--- config.mk ---
export PLATFORM = asap7
export DESIGN_NAME = writeback_stage_flat
export DESIGN_NICKNAME = d
export VERILOG_FILES = /design/src/rtl/writeback_stage_if.sv /design/src/rtl/writeback_stage.sv /design/src/flat_wrapper.sv
export SDC_FILE = /design/constraint.sdc
export NUM_CORES = 1
export LEC_CHECK = 0
export ABC_CLOCK_PERIOD_IN_PS = 215
export CAP_MARGIN = 5
export CORE_MARGIN = 3
export CORE_UTILIZATION = 35
export CORNER = BC
export DETAILED_ROUTE_END_ITERATION = 10
export DONT_BUFFER_PORTS = 1
export PLACE_DENSITY_LB_ADDON = 0.05
export SLEW_MARGIN = 20
export SYNTH_ARGS = -nofsm -noshare
export SYNTH_HDL_FRONTEND = slang
export SYNTH_SLANG_ARGS = --single-unit
export TNS_END_PERCENT = 10
--- constraint.sdc ---
# times in ps, capacitances in fF
create_clock -name clk -period 215 [get_ports clk]
set_input_delay 43 -clock clk [delete_from_list [all_inputs] [get_ports clk]]
set_output_delay 43 -clock clk [all_outputs]
set_load 2 [all_outputs]
--- src/rtl/writeback_stage_if.sv ---
// Signal bundle between the memory stage and the MEM/WB write-back unit.
// The memory-stage result comes in, and the register-file/CC results go out to decode.
interface writeback_stage_if #(
  parameter int unsigned WIDTH = 16
);
  logic             stall;
  logic             mem_valid;
  logic             mem_load_regfile;
  logic             mem_load_cc;
  logic             mem_destmux_sel;
  logic [2:0]       mem_dest;
  logic [2:0]       mem_regfilemux_sel;
  logic [WIDTH-1:0] mem_alu_out;
  logic [WIDTH-1:0] mem_rdata;
  logic [WIDTH-1:0] mem_pc;
  logic [WIDTH-1:0] mem_addr;
  logic [WIDTH-1:0] regfilemux_out;
  logic             load_regfile;
  logic [2:0]       destb;
  logic             destmux_sel;
  logic [2:0]       cc_nzp;
  logic             wb_valid;

  modport master (
    output stall, mem_valid, mem_load_regfile, mem_load_cc, mem_destmux_sel, mem_dest,
           mem_regfilemux_sel, mem_alu_out, mem_rdata, mem_pc, mem_addr,
    input  regfilemux_out, load_regfile, destb, destmux_sel, cc_nzp, wb_valid
  );

  modport slave (
    input  stall, mem_valid, mem_load_regfile, mem_load_cc, mem_destmux_sel, mem_dest,
           mem_regfilemux_sel, mem_alu_out, mem_rdata, mem_pc, mem_addr,
    output regfilemux_out, load_regfile, destb, destmux_sel, cc_nzp, wb_valid
  );
endinterface

--- src/rtl/writeback_stage.sv ---
// MEM/WB pipeline register and write-back unit of the pipelined LC-3b: picks the
// register-file write value, drives the write port once per instruction, and keeps NZP.
module writeback_stage #(
  parameter int unsigned WIDTH    = 16,
  parameter logic [2:0]  CC_RESET = 3'b010
) (
  input logic             clk,
  input logic             reset,
  writeback_stage_if.slave wb
);

  logic             r_valid;
  logic             r_written;
  logic             r_load_regfile;
  logic             r_load_cc;
  logic             r_destmux_sel;
  logic [2:0]       r_dest;
  logic [2:0]       r_sel;
  logic [WIDTH-1:0] r_alu_out;
  logic [WIDTH-1:0] r_rdata;
  logic [WIDTH-1:0] r_pc;
  logic [WIDTH-1:0] r_addr;
  logic [2:0]       r_cc;

  logic [WIDTH-1:0] w_value;
  logic [2:0]       w_nzp;
  logic             w_load_regfile;
  logic             w_cc_update;
  logic             w_commit;

  always_comb begin
    w_value = '0;
    case (r_sel)
      3'd0:    w_value = r_alu_out;
      3'd1:    w_value = r_rdata;
      3'd2:    w_value = {{(WIDTH-8){1'b0}}, (r_addr[0] ? r_rdata[15:8] : r_rdata[7:0])};
      3'd3:    w_value = r_pc;
      3'd4:    w_value = r_addr;
      default: w_value = '0;
    endcase
  end

  always_comb begin
    w_nzp = 3'b001;
    if (w_value[WIDTH-1])    w_nzp = 3'b100;
    else if (w_value == '0)  w_nzp = 3'b010;
  end

  // written blocks repeat regfile/CC writes while a stall holds the same instruction
  assign w_load_regfile = r_valid & r_load_regfile & ~r_written;
  assign w_cc_update    = r_valid & r_load_cc & ~r_written;
  assign w_commit       = w_load_regfile | w_cc_update;

  always_ff @(posedge clk) begin
    if (reset) begin
      r_valid        <= 1'b0;
      r_written      <= 1'b0;
      r_load_regfile <= 1'b0;
      r_load_cc      <= 1'b0;
      r_destmux_sel  <= 1'b0;
      r_dest         <= '0;
      r_sel          <= '0;
      r_alu_out      <= '0;
      r_rdata        <= '0;
      r_pc           <= '0;
      r_addr         <= '0;
      r_cc           <= CC_RESET;
    end else begin
      if (w_cc_update) r_cc <= w_nzp;
      if (!wb.stall) begin
        r_valid        <= wb.mem_valid;
        r_written      <= 1'b0;
        r_load_regfile <= wb.mem_load_regfile;
        r_load_cc      <= wb.mem_load_cc;
        r_destmux_sel  <= wb.mem_destmux_sel;
        r_dest         <= wb.mem_dest;
        r_sel          <= wb.mem_regfilemux_sel;
        r_alu_out      <= wb.mem_alu_out;
        r_rdata        <= wb.mem_rdata;
        r_pc           <= wb.mem_pc;
        r_addr         <= wb.mem_addr;
      end else if (w_commit) begin
        r_written <= 1'b1;
      end
    end
  end

  assign wb.regfilemux_out = w_value;
  assign wb.load_regfile   = w_load_regfile;
  assign wb.destb          = r_dest;
  assign wb.destmux_sel    = r_destmux_sel;
  assign wb.cc_nzp         = r_cc;
  assign wb.wb_valid       = r_valid;

endmodule

--- src/flat_wrapper.sv ---
// flat-port wrapper written by rule: the top's interface ports become plain ports
module writeback_stage_flat 
#(
  parameter int unsigned WIDTH    = 16,
  parameter logic [2:0]  CC_RESET = 3'b010
)
  (clk, reset, wb_stall, wb_mem_valid, wb_mem_load_regfile, wb_mem_load_cc, wb_mem_destmux_sel, wb_mem_dest, wb_mem_regfilemux_sel, wb_mem_alu_out, wb_mem_rdata, wb_mem_pc, wb_mem_addr, wb_regfilemux_out, wb_load_regfile, wb_destb, wb_destmux_sel, wb_cc_nzp, wb_wb_valid);
  writeback_stage_if #(.WIDTH(WIDTH)) wb_i ();
  input logic clk;
  input logic reset;
  input wire logic [$bits(wb_i.stall)-1:0] wb_stall;
  input wire logic [$bits(wb_i.mem_valid)-1:0] wb_mem_valid;
  input wire logic [$bits(wb_i.mem_load_regfile)-1:0] wb_mem_load_regfile;
  input wire logic [$bits(wb_i.mem_load_cc)-1:0] wb_mem_load_cc;
  input wire logic [$bits(wb_i.mem_destmux_sel)-1:0] wb_mem_destmux_sel;
  input wire logic [$bits(wb_i.mem_dest)-1:0] wb_mem_dest;
  input wire logic [$bits(wb_i.mem_regfilemux_sel)-1:0] wb_mem_regfilemux_sel;
  input wire logic [$bits(wb_i.mem_alu_out)-1:0] wb_mem_alu_out;
  input wire logic [$bits(wb_i.mem_rdata)-1:0] wb_mem_rdata;
  input wire logic [$bits(wb_i.mem_pc)-1:0] wb_mem_pc;
  input wire logic [$bits(wb_i.mem_addr)-1:0] wb_mem_addr;
  output wire logic [$bits(wb_i.regfilemux_out)-1:0] wb_regfilemux_out;
  output wire logic [$bits(wb_i.load_regfile)-1:0] wb_load_regfile;
  output wire logic [$bits(wb_i.destb)-1:0] wb_destb;
  output wire logic [$bits(wb_i.destmux_sel)-1:0] wb_destmux_sel;
  output wire logic [$bits(wb_i.cc_nzp)-1:0] wb_cc_nzp;
  output wire logic [$bits(wb_i.wb_valid)-1:0] wb_wb_valid;
  assign wb_i.stall = wb_stall;
  assign wb_i.mem_valid = wb_mem_valid;
  assign wb_i.mem_load_regfile = wb_mem_load_regfile;
  assign wb_i.mem_load_cc = wb_mem_load_cc;
  assign wb_i.mem_destmux_sel = wb_mem_destmux_sel;
  assign wb_i.mem_dest = wb_mem_dest;
  assign wb_i.mem_regfilemux_sel = wb_mem_regfilemux_sel;
  assign wb_i.mem_alu_out = wb_mem_alu_out;
  assign wb_i.mem_rdata = wb_mem_rdata;
  assign wb_i.mem_pc = wb_mem_pc;
  assign wb_i.mem_addr = wb_mem_addr;
  assign wb_regfilemux_out = wb_i.regfilemux_out;
  assign wb_load_regfile = wb_i.load_regfile;
  assign wb_destb = wb_i.destb;
  assign wb_destmux_sel = wb_i.destmux_sel;
  assign wb_cc_nzp = wb_i.cc_nzp;
  assign wb_wb_valid = wb_i.wb_valid;
  writeback_stage #(.WIDTH(WIDTH), .CC_RESET(CC_RESET)) u_core (.clk(clk), .reset(reset), .wb(wb_i));
endmodule
# Word level (Yosys, flattened, before mapping)
# Index checks and enable logic that the tools add are counted.
[word_totals]
ff_bits = 78
output_inout_bits = 25
[op_classes]
eq_ne = 4
n_mux = 4
bitwise_logic = 7
reduce_logical = 3
[ops]
columns = ["operator", "count"]
rows = [
  ["16-bit one-hot mux with 5 select lines", 1],
  ["16-bit logical NOT", 1],
  ["8-bit 2-to-1 mux", 1],
  ["3-bit by 2-bit == test with 1-bit output (second input constant)", 2],
  ["1-bit bitwise AND", 4],
  ["3-bit by 1-bit == test with 1-bit output (second input constant)", 1],
  ["3-bit == test (second input constant)", 1],
  ["3-bit logical NOT", 1],
  ["3-bit 2-to-1 mux", 1],
  ["2-bit 2-to-1 mux", 1],
  ["1-bit NOT", 2],
  ["2-bit OR reduction", 1],
  ["1-bit OR", 1],
]

# Logic depth before layout (Yosys ltp)
# Gate-level depths: netlist of run 1.
[logic_depth]
depth_word = 5
mapped_depth = 9

# Least setup slack after synthesis of run 1
# Ideal clock, no wire load.
[synth_path]
path_type = "flip-flop to flip-flop"
startpoint = "register u_core.r_sel[1]"
endpoint = "register u_core.r_cc[0], in the netlist u_core.wb.cc_nzp[0]"
setup_ps = 9.2
t_arrival_ps = 239.1
t_required_ps = 205.8
slack_ps = -33.3
path_stages_with_launch = 8
period_less_slack_ps = 248.3
path_cell_list = "DFFHQNx1 AND2x4 OA211x2 AO221x2 OR3x1 OR5x1 OR5x1 AO32x1"
[synth_between]
elab_chain_cells = 5
[synth_rtl]
columns = ["element", "line_no", "rtl"]
rows = [
  ["start, declared", "writeback_stage.sv:18", "logic [2:0] r_sel;"],
  ["start signal, assigned", "writeback_stage.sv:77", "r_sel <= wb.mem_regfilemux_sel;"],
  ["3-bit == test, or another cell as far along", "writeback_stage.sv:33", "case (r_sel)"],
  ["16-bit one-hot mux with 5 select lines (*)", "writeback_stage.sv:33", ""],
  ["via wb_regfilemux_out[14]", "flat_wrapper.sv:22", "output wire logic [$bits(wb_i.regfilemux_out)-1:0] wb_regfilemux_out;"],
  ["16-bit logical NOT (*)", "writeback_stage.sv:46", "else if (w_value == '0) w_nzp = 3'b010;"],
  ["2-bit 2-to-1 mux (*)", "writeback_stage.sv:46", ""],
  ["3-bit 2-to-1 mux (*)", "writeback_stage.sv:45", "if (w_value[WIDTH-1]) w_nzp = 3'b100;"],
  ["end signal, assigned", "writeback_stage.sv:69", "if (w_cc_update) r_cc <= w_nzp;"],
  ["end, declared", "writeback_stage.sv:23", "logic [2:0] r_cc;"],
]
# Mark *: on every way through the listed nets, which the timed path passes. The rest lies on a longest branch.
# A chain may end at the register's enable or synchronous reset.

# Worst setup path in the final report of run 1
[layout_path]
startpoint = "register u_core.r_sel[1]"
endpoint = "output port wb_regfilemux_out[5]"
[layout_between]
elab_chain_cells = 2
[layout_rtl]
columns = ["element", "line_no"]
rows = [
  ["3-bit == test, or another cell as far along", "writeback_stage.sv:33"],
  ["16-bit one-hot mux with 5 select lines (*)", "writeback_stage.sv:33"],
  ["end, declared", "flat_wrapper.sv:22"],
]
# Every way passes the cells marked *; elsewhere a longest branch is shown, timed or not.

==> results of run 1 <==
-- worst paths after layout --
| kind | to | slack (ps) | depth (start not counted) |
|---|---|---|---|
| hold / removal | u_core.wb.cc_nzp[1]$_SDFFE_PP1P_ | 4 | 3 |
| hold reg to reg | u_core.r_pc[9]$_SDFFE_PP0N_ | 52 | 2 |
| setup reg to reg | u_core.wb.cc_nzp[0]$_SDFFE_PP0P_ | -38 | 9 |
| setup / recovery | wb_regfilemux_out[5] | -55 | 7 |
-- per-layer routing --
layer	routed length [um]	track usage, %	vias up
M6	0	0	2
M7	0	0	-
M2	635	11.8	2113
M5	124	3.37	2
M4	161	3.14	64
M3	645	9.13	202
M1	-	-	1579
-- state kept, by name, summed over array words and instances (netlist names) --
| signal | cells |
|---|---|
| u_core.r_alu_out | 16 |
| u_core.r_sel | 3 |
| u_core.wb.destmux_sel | 1 |
| u_core.r_written | 1 |
| u_core.r_rdata | 16 |
| u_core.wb.cc_nzp | 3 |
| u_core.r_addr | 16 |
| u_core.r_load_cc | 1 |
| u_core.wb.destb | 3 |
| u_core.r_load_regfile | 1 |
| u_core.wb.wb_valid | 1 |
| u_core.r_pc | 16 |
-- layout make-up --
type | instances | share of cell area (%)
Multi-Input combinational cell | 254 | 40.8
Sequential cell | 78 | 35.1
Timing Repair Buffer | 101 | 14.1
Tap cell | 90 | 4.05
Inverter | 42 | 2.95
Clock buffer | 15 | 2.90
-- power by group through the flow --
stage	logic [W]	registers (W)	clock network (W)
6_report	0.000289	0.000609	0.000401
5_1_grt	0.000301	0.000611	0.000424
4_1_cts	0.000277	0.000610	0.000408
3_5_place_dp	0.000258	0.000628	0
3_3_place_gp	0.000257	0.000628	0
2_1_floorplan	0.000204	0.000623	0
-- critical path, stage by stage, from the launching register on --
cell and delay, ps:
DFFHQNx2 58, BUFx6f 20, OR2x2 18, OA22x2 19, OA222x2 23, NAND2x1 10
BUFx3 15, BUFx6f 12
-- cells by family (layout without fill, tap and decap cells) --
logic type             count (synthesis)  in the layout  share of synthesized area [%]
flip-flops                            78             78                           42.2
AO/OA/AOI/OAI                        125            125                           27.6
AND/OR/NAND/NOR                      129            129                           21.5
buffers and inverters                 75            158                           8.66
-- layout by cell type (no fill, tap or decap), types with 7 or more instances in the layout --
master    synthesis  layout
AND2x2            8       8
AO21x1           10      10
BUFx2            28      43
BUFx3             1      46
BUFx4             0       9
BUFx6f            2      15
DFFHQNx1         78      76
INVx1            41      39
NAND2x1          53      53
NOR2x1            7       7
OA211x2          83      83
OR2x2            39      39
OR3x1             7       7
-- metrics by stage --
step                      cell area [sq um]  std cells
final                                  64.9        580
after global routing                   64.9        580
after CTS                              63.0        556
after detailed placement               58.9        519
after global placement                 58.9        519
after floorplan                        53.9        407
-- what timing repair did --
| item | CTS | global route |
|---|---|---|
| setup buffers | 2 | 4 |
| setup endpoints to repair | 18 | 18 |
| cloned | 1 | 0 |
| pin swaps | 9 | 3 |
| hold buffers | 19 | 20 |
| resized for setup | 19 | 1 |
| endpoints found under the hold margin | 19 | 20 |
==> qor_table.md, run 1 <==
| Item | This run |
|---|---|
| Status | finished, violations left |
| Violated checks | negative setup slack |
| Detailed-route vias per instance | 6.83 |
| Flip-flop and latch area | 22.8 sq um |
| First-pass iteration count of the detailed router | 3 |
| Initial drt markers | 125 |
| Die Y-Extent | 18.4 um |
| Most area-hungry cell type in the Yosys netlist | DFFHQNx1 |
| Fraction of the yosys area taken by sequential cells | 42.2% |
| Max Buffers Root-to-Sink | 2 |
| Place WS | -30.8 ps |
| Top_reg_cell synth | DFFHQNx1 |
| Final Slew Violations | 0 |
| Pin count of the biggest net entering global routing | 115 |
| # fillers | 741 |
| Placeable core area | 150 sq um |
| Final Skew | 3.32 ps |
| RSZ-0062 raised after global routing | yes |
| Commonest cells in the netlist | OA211x2 (83), DFFHQNx1 (78), NAND2x1 (53) |
| Combinational share of power | 22.2% |
| Total Power Consumption | 0.00130 W |
| # clock sinks | 78 |
| Fin Hold WS | 4.40 ps |
| Startpoint of the most critical setup path | u_core.r_sel[1]$_SDFFE_PP0N_ |
| All-layer global routing usage | 5.53% |
| Max-cap check violation count | 0 |
| Post-synth cell types | 32 |
| Global-route congestion overflow total | 0 |
| Post-Synthesis Net Count | 484 |
| Yosys warnings | 1 |
| Remaining routing DRC violations | 0 |
| Reported leakage power | 42.3 nW |
| Sequential cell fraction of total power | 46.9% |
| Syn avg cell area | 0.132 sq um |
| Width of the chip | 18.4 um |
| Capturing element type of the critical path | primary output |
| Fin Setup TNS | -774 ps |
| Fraction of final layout cells sized beyond drive strength 1 | 54.1% |
| Net switching power of the design | 0.000330 W |
| Fin worst setup slack | -54.9 ps |
| Clock latency at the later pin of the worst-skew pair | 49 ps |
| Row count | 45 |
| Initial standard-cell utilization of the core | 35.9% |
| Clock network power share | 30.9% |
| Cell Pwr Density | 20,000 mW/mm^2 |
| Master cell of the clock root buffer | BUFx4 |
| Switching share of total power | 25.4% |
| Remaining max-slew budget at the tightest pin | 39.9% |
| Post-CTS clock slew at the launch and capture registers of the worst setup and hold paths | 19 ps |
| Number of endpoints with negative hold slack in the final report | 0 |
| Largest fanout of any net on the critical path | 6 |
| Type of the worst setup path | reg -> out |
| Drt wl/cell | 2.70 um |
| Total wirelength of the detailed-routed design | 1570 um |
| Post-route fraction of the period consumed by the critical path | 126% |
| Slew at the pin with the worst max-slew slack | 192 ps |
| Internal cell power | 0.000970 W |
| Data arrival time of the worst path | 227 ps |
| Via count of the first global-routing pass | 3,696 |
| Worst min-delay path category | in -> reg |
| Worst Hold Launch | reset |
| Startpoint of the lowest-slack register-to-register path | u_core.r_sel[0]$_SDFFE_PP0N_ |
| Wire length of the first global-routing pass | 2280 um |
| Total setup violations reported at the end of the flow | 18 |
| CTS H-Tree Depth | 3 |
| Required time of the critical path | 172 ps |
| Final net count | 563 |
| Ant. Diodes | 0 |
| Post-Syn Instances | 407 |
| Port-buffer cells | 0 |
| Multi-input logic area | 26.5 sq um |
| Signed area change from the synthesized netlist to the final layout | 20.3% |
| Number of synthesized register bits | 78 |
| I/O pin cnt | 102 |
| Clock period minus worst slack | 270 ps |
| FMAX | 3.70 GHz |
| Core utilization of the finished layout | 43.2% |
| Die area | 339 sq um |
| Synth top area cells | DFFHQNx1 (42%), OA211x2 (18%), NAND2x1 (8.6%) |
| Cell area after synthesis | 53.9 sq um |
| Antenna Violating Nets Remaining | 0 |
| Clock tree from TritonCTS | built |
| Proportion of register bits with asynchronous set or reset after synthesis | 0% |
| Placer's final routability congestion estimate | 0.554 |
| Share of Yosys cell area claimed by the top area cell type | 42.2% |
| Critical Path Source Type | flop |
| Number of buffers created by CTS | 9 |
| Most instantiated library cell after synthesis | OA211x2 |
| Worst voltage drop across the vdd grid | 4.20 mV |
| DP HPWL | 1240 um |
| Total via count in the routed design | 3,962 |
Note: power is estimated with default switching activity, not from simulation.
==> inputs of run 2 (changes only) <==
==> constraint.sdc (replaced) <==
# times in ps, capacitances in fF
create_clock -name clk -period 215 [get_ports clk]
set_input_delay 10.75 -clock clk [delete_from_list [all_inputs] [get_ports clk]]
set_output_delay 10.75 -clock clk [all_outputs]
set_load 2 [all_outputs]
==> run 2 against run 1 <==
Net effect: the flow still finishes with violations (negative setup slack); sequential share of layout area is 4.9 points lower; sequential power about the same; clock-buffer cell count shrank 1; critical path depth is 2 higher; clock skew is 1.4 ps lower; routed wire length grew 5.5%; final area grew 16%; first-iteration DRC count is 24% higher; critical path type is now reg -> reg.
==> qor_table.md, run 2 (synthesis results as in run 1) <==
| Item | This run |
|---|---|
| Status | finished, violations left |
| Violated checks | negative setup slack |
| Fin Hold WS | 5.06 ps |
| All-layer global routing usage | 5.60% |
| Most common cell after layout, fill and taps aside | BUFx2 |
| Antenna Violating Nets Remaining | 0 |
| Reported leakage power | 48.7 nW |
| Master cell of the clock root buffer | BUFx4 |
| Global-route congestion overflow total | 0 |
| Sum of M3 wire segment lengths after detailed routing | 718 um |
| Type of the worst setup path | reg -> reg |
| Initial standard-cell utilization of the core | 35.9% |
| FMAX | 4.10 GHz |
| Startpoint of the lowest-slack register-to-register path | u_core.r_sel[0]$_SDFFE_PP0N_ |
| Port-buffer cells | 0 |
| DP HPWL | 1230 um |
| Post-CTS clock slew at the launch and capture registers of the worst setup and hold paths | 18 ps |
| Clock period minus worst slack | 244 ps |
| Post-route fraction of the period consumed by the critical path | 114% |
| Width of the chip | 18.4 um |
| Worst voltage drop across the vdd grid | 3.95 mV |
| Placeable core area | 150 sq um |
| Flip-flop and latch area | 22.8 sq um |
| Capturing element type of the critical path | flop |
| Clock tree from TritonCTS | built |
| Worst Hold Launch | wb_mem_alu_out[4] |
| Total Power Consumption | 0.00132 W |
| Ant. Diodes | 0 |
| Signed area change from the synthesized netlist to the final layout | 39.7% |
| Total wirelength of the detailed-routed design | 1650 um |
| Max-cap check violation count | 0 |
| Via count of the first global-routing pass | 4,089 |
| Final Skew | 1.97 ps |
| Worst min-delay path category | in -> reg |
| Detailed-route vias per instance | 6.36 |
| RSZ-0062 raised after global routing | yes |
| Wire length of the first global-routing pass | 2330 um |
| Slew at the pin with the worst max-slew slack | 176 ps |
| Die area | 339 sq um |
| Multi-input logic area | 26.6 sq um |
| Remaining max-slew budget at the tightest pin | 45.0% |
| First-pass iteration count of the detailed router | 4 |
| M2 wire length | 647 um |
| Most frequent cells in the layout | BUFx2 (195), OA211x2 (83), DFFHQNx1 (76), NAND2x1 (52), BUFx3 (49) |
| Required time of the critical path | 262 ps |
| Placer's final routability congestion estimate | 0.552 |
| Total via count in the routed design | 4,648 |
| Drt wl/cell | 2.26 um |
| Final net count | 713 |
| Critical Path Source Type | flop |
| Place WS | -30.2 ps |
| Total setup violations reported at the end of the flow | 15 |
| Pin count of the biggest net entering global routing | 115 |
| Largest fanout of any net on the critical path | 21 |
| Data arrival time of the worst path | 291 ps |
| CTS H-Tree Depth | 3 |
| Number of cells on the worst reg-to-reg path | 9 |
| Fin Setup TNS | -236 ps |
| Final Slew Violations | 0 |
| Worst hold path cell count | 4 |
| Die Y-Extent | 18.4 um |
| # fillers | 840 |
| Total M4 wirelength after detailed routing | 153 um |
| Initial drt markers | 155 |
| # clock sinks | 78 |
| Max Buffers Root-to-Sink | 2 |
| Fin worst setup slack | -29.1 ps |
| I/O pin cnt | 102 |
| Remaining routing DRC violations | 0 |
| Number of endpoints with negative hold slack in the final report | 0 |
| Clock latency at the later pin of the worst-skew pair | 48 ps |
| Fraction of final layout cells sized beyond drive strength 1 | 65.1% |
| Number of buffers created by CTS | 9 |
| Startpoint of the most critical setup path | u_core.r_sel[0]$_SDFFE_PP0N_ |
| Top routing layer in use | M5 |
| Cell Pwr Density | 17,500 mW/mm^2 |
| Row count | 45 |
run 2: cell types whose count changed in the layout (fill, tap and decap cells not counted), sizes merged:
cell | previous run | this run
BUF | 116 | 265
INV | 42 | 44
run 2: stage by stage:
step                utilization [%]  std cells  area [sq um]
CTS                            45.9        646          68.9
floorplan                         -        407          53.9
detailed placement             39.3        521          59.0
global route                   50.1        731          75.3
global placement               39.3        521          59.0
finish                         50.1        731          75.3
run 2: worst max-delay path, cell delays in order (launching register included):
cell and delay (ps):
DFFHQNx1 40, BUFx6f 22, INVx4 15, BUFx3 16, AOI21x1 7, AO32x1 24
AO21x1 18, OR5x1 30, OR5x1 39, AO32x1 25
run 2: layout make-up:
cell class | count | area share, %
Clock buffer | 14 | 1.98
Clock inverter | 2 | 0.232
Inverter | 42 | 2.54
Multi-Input combinational cell | 254 | 35.3
Sequential cell | 78 | 30.3
Tap cell | 90 | 3.49
Timing Repair Buffer | 251 | 26.2
run 2: layer usage:
metal,track usage (%),vias to the layer above
M1,-,1880
M2,11.7,2478
M3,9.77,219
M4,3.06,71
M5,3.15,0
M6,0,0
M7,0,-
run 2: timing repair:
action	in CTS	in global routing
pin swaps	3	8
gates resized for setup	8	5
hold buffers	109	83
hold endpoints to repair	78	60
setup endpoints to repair	15	17
setup buffers	0	2
run 2: worst paths after layout:
| path | slack, ps | end |
|---|---|---|
| setup / recovery | -29 | u_core.wb.cc_nzp[0]$_SDFFE_PP0P_ |
| hold / removal | 5 | u_core.r_alu_out[4]$_SDFFE_PP0N_ |
| setup reg to reg | -29 | u_core.wb.cc_nzp[0]$_SDFFE_PP0P_ |
| hold reg to reg | 52 | u_core.r_pc[14]$_SDFFE_PP0N_ |
run 2: power by group:
part	internal [W]	switching, W	total, W
Combinational	0.000216	0.000134	0.000350
Sequential	0.000582	0.0000265	0.000609
Clock	0.000166	0.000195	0.000361
Total	0.000965	0.000355	0.00132
==> inputs of run 3 (changes only) <==
- BUFFER_PORTS_ARGS: default -> -buffer_cell BUFx2_ASAP7_75t_R
- DONT_BUFFER_PORTS: 1 -> default
==> run 3 against run 2 <==
Net effect: the flow still finishes with violations (negative setup slack); non-clock buffer count rose by 21; power rose by 4.1%; global-route usage barely moved; largest cell class unchanged.
==> qor_table.md, run 3 (synthesis results as in run 1) <==
| Item | This run |
|---|---|
| Width of the chip | 18.4 um |
| Fin Setup TNS | -334 ps |
| Clock latency at the later pin of the worst-skew pair | 48 ps |
| Row count | 45 |
| Drt wl/cell | 2.11 um |
| Cell with the largest stage delay on the worst path | DFFHQNx2 |
| Startpoint of the lowest-slack register-to-register path | u_core.r_sel[1]$_SDFFE_PP0N_ |
| Via count of the first global-routing pass | 4,540 |
| Remaining routing DRC violations | 0 |
| Clock network power share | 28.5% |
| Internal cell power | 0.00101 W |
| Clock period minus worst slack | 243 ps |
| Most frequent cells in the layout | BUFx2 (214), OA211x2 (83), DFFHQNx1 (76), NAND2x1 (53), BUFx3 (45) |
| Wire length of the first global-routing pass | 2370 um |
| Number of endpoints with negative hold slack in the final report | 0 |
| Cell Pwr Density | 17,800 mW/mm^2 |
| Largest fanout of any net on the critical path | 5 |
| Combinational share of power | 27.2% |
| Slew at the pin with the worst max-slew slack | 158 ps |
| All-layer global routing usage | 5.60% |
| Placer's final routability congestion estimate | 0.576 |
| Max-cap check violation count | 0 |
| # clock sinks | 78 |
| Global-route congestion overflow total | 0 |
| Pin count of the biggest net entering global routing | 81 |
| Switching share of total power | 26.7% |
| Die Y-Extent | 18.4 um |
| Status | finished, violations left |
| Remaining max-slew budget at the tightest pin | 50.5% |
| Number of buffers created by CTS | 9 |
| Final Slew Violations | 0 |
| Number of cells on the worst reg-to-reg path | 9 |
| Total M4 wirelength after detailed routing | 162 um |
| Worst voltage drop across the vdd grid | 4.11 mV |
| Die area | 339 sq um |
| Total wirelength of the detailed-routed design | 1590 um |
| Register-to-Register Setup Slack | -28 ps |
| I/O pin cnt | 102 |
| Post-CTS clock slew at the launch and capture registers of the worst setup and hold paths | 18 ps |
| Core utilization of the finished layout | 51.4% |
| Initial standard-cell utilization of the core | 35.9% |
| Ant. Diodes | 0 |
| Required time of the critical path | 264 ps |
| Final net count | 734 |
| CP cell instances | BUFx6f > NAND2x2 > BUFx6f > NOR2x2 > AO221x2 > OR3x1 > OR5x1 > OR5x1 > AO32x1 |
| Net switching power of the design | 0.000367 W |
| End of the worst register-to-register path | u_core.wb.cc_nzp[0]$_SDFFE_PP0P_ |
| Max Buffers Root-to-Sink | 2 |
| Type of the worst setup path | reg -> reg |
| Initial drt markers | 94 |
| Sum of M3 wire segment lengths after detailed routing | 656 um |
| Detailed-route vias per instance | 6.16 |
| Total via count in the routed design | 4,636 |
| Critical Path Max Stage Delay | 56 ps |
| Critical path capture point | u_core.wb.cc_nzp[0]$_SDFFE_PP0P_ |
| Clock tree from TritonCTS | built |
| Placeable core area | 150 sq um |
| Sequential cell fraction of total power | 44.2% |
| CTS H-Tree Depth | 3 |
| Number of cells on the critical path | 9 |
| FMAX | 4.12 GHz |
| Fin worst setup slack | -27.6 ps |
| Most common cell after layout, fill and taps aside | BUFx2 |
| Antenna Violating Nets Remaining | 0 |
| DP HPWL | 1230 um |
| Fraction of final layout cells sized beyond drive strength 1 | 65.9% |
| Final Skew | 2.29 ps |
| Signed area change from the synthesized netlist to the final layout | 43.3% |
| RSZ-0062 raised after global routing | yes |
| Capturing element type of the critical path | flop |
| Reported leakage power | 49.5 nW |
| Post-route fraction of the period consumed by the critical path | 113% |
| Startpoint of the most critical setup path | u_core.r_sel[1]$_SDFFE_PP0N_ |
| Data arrival time of the worst path | 291 ps |
| First-pass iteration count of the detailed router | 4 |
| Cell class contributing the biggest share of worst-path delay | simple AND/OR/NAND/NOR gates |
| Buffers & Inverters on Critical Path | 2 |
| Fin Hold WS | 4.25 ps |
| Port-buffer cells | 101 |
| Worst min-delay path category | in -> reg |
| Violated checks | negative setup slack |
| M2 wire length | 644 um |
| Critical Path Source Type | flop |
| Total setup violations reported at the end of the flow | 18 |
| Master cell of the clock root buffer | BUFx4 |
run 3: cell count changes in the layout (fill, tap and decap cells not counted), sizes merged:
| cell | change |
|---|---|
| BUF | +22 |
| INV | -1 |
run 3: final cells by class:
type	instances	area, sq um
multi-input cells	254	26.5
repair buffers	272	21.5
flip-flops and latches	78	22.8
inverters	42	1.91
clock inverters	1	0.102
well taps	90	2.62
clock buffers	15	1.76
fillers	831	73.0
run 3: what timing repair did:
item                                    CTS  global route
gates resized for setup                  23             0
gates cloned                              2             0
setup buffers                             7             0
hold buffers                            116             0
endpoints found under the setup margin   18            18
hold endpoints to repair                 76             0
pin swaps                                 9             1
run 3: power by group through the flow:
stage	logic, W	clock network, W	registers, W
CTS	0.000376	0.000400	0.000609
detailed placement	0.000309	0	0.000627
global route	0.000391	0.000414	0.000610
finish	0.000375	0.000392	0.000608
floorplan	0.000204	0	0.000623
global placement	0.000309	0	0.000627
run 3: worst min-delay path, cell delays in order:
cell and delay, ps:
BUFx2 10, BUFx2 12, BUFx2 12, OA211x2 20
run 3: stage by stage:
step / power, W / cell area [sq um] / setup WS (ps) / cells
3_3_place_gp: 0.000936 / 65.4 / -25.8 / 611
5_1_grt: 0.00141 / 77.2 / -34.2 / 752
2_1_floorplan: 0.000827 / 53.9 / -25.9 / 407
3_5_place_dp: 0.000936 / 65.4 / -28.5 / 611
4_1_cts: 0.00138 / 77.2 / -26.9 / 752
6_report: 0.00137 / 77.2 / -27.6 / 752
run 3: per-layer routing:
metal | vias to the layer above | track usage (%) | share of wire (%)
M6 | 0 | 0 | 0
M5 | 2 | 2.94 | 7.9
M3 | 216 | 9.80 | 41
M1 | 1922 | - | -
M2 | 2418 | 11.9 | 41
M4 | 78 | 3.02 | 10
M7 | - | 0 | 0
run 3: worst min path at each step:
stage	start	to	slack [ps]	cells past startpoint
2_1_floorplan	reset	u_core.wb.cc_nzp[1]$_SDFFE_PP1P_	11	2
5_1_grt	wb_mem_alu_out[14]	u_core.r_alu_out[14]$_SDFFE_PP0N_	0.2	4
4_1_cts	wb_mem_pc[1]	u_core.r_pc[1]$_SDFFE_PP0N_	2	4
3_3_place_gp	reset	u_core.wb.cc_nzp[1]$_SDFFE_PP1P_	27	3
6_report	wb_mem_alu_out[3]	u_core.r_alu_out[3]$_SDFFE_PP0N_	4	4
3_5_place_dp	reset	u_core.wb.cc_nzp[1]$_SDFFE_PP1P_	27	3
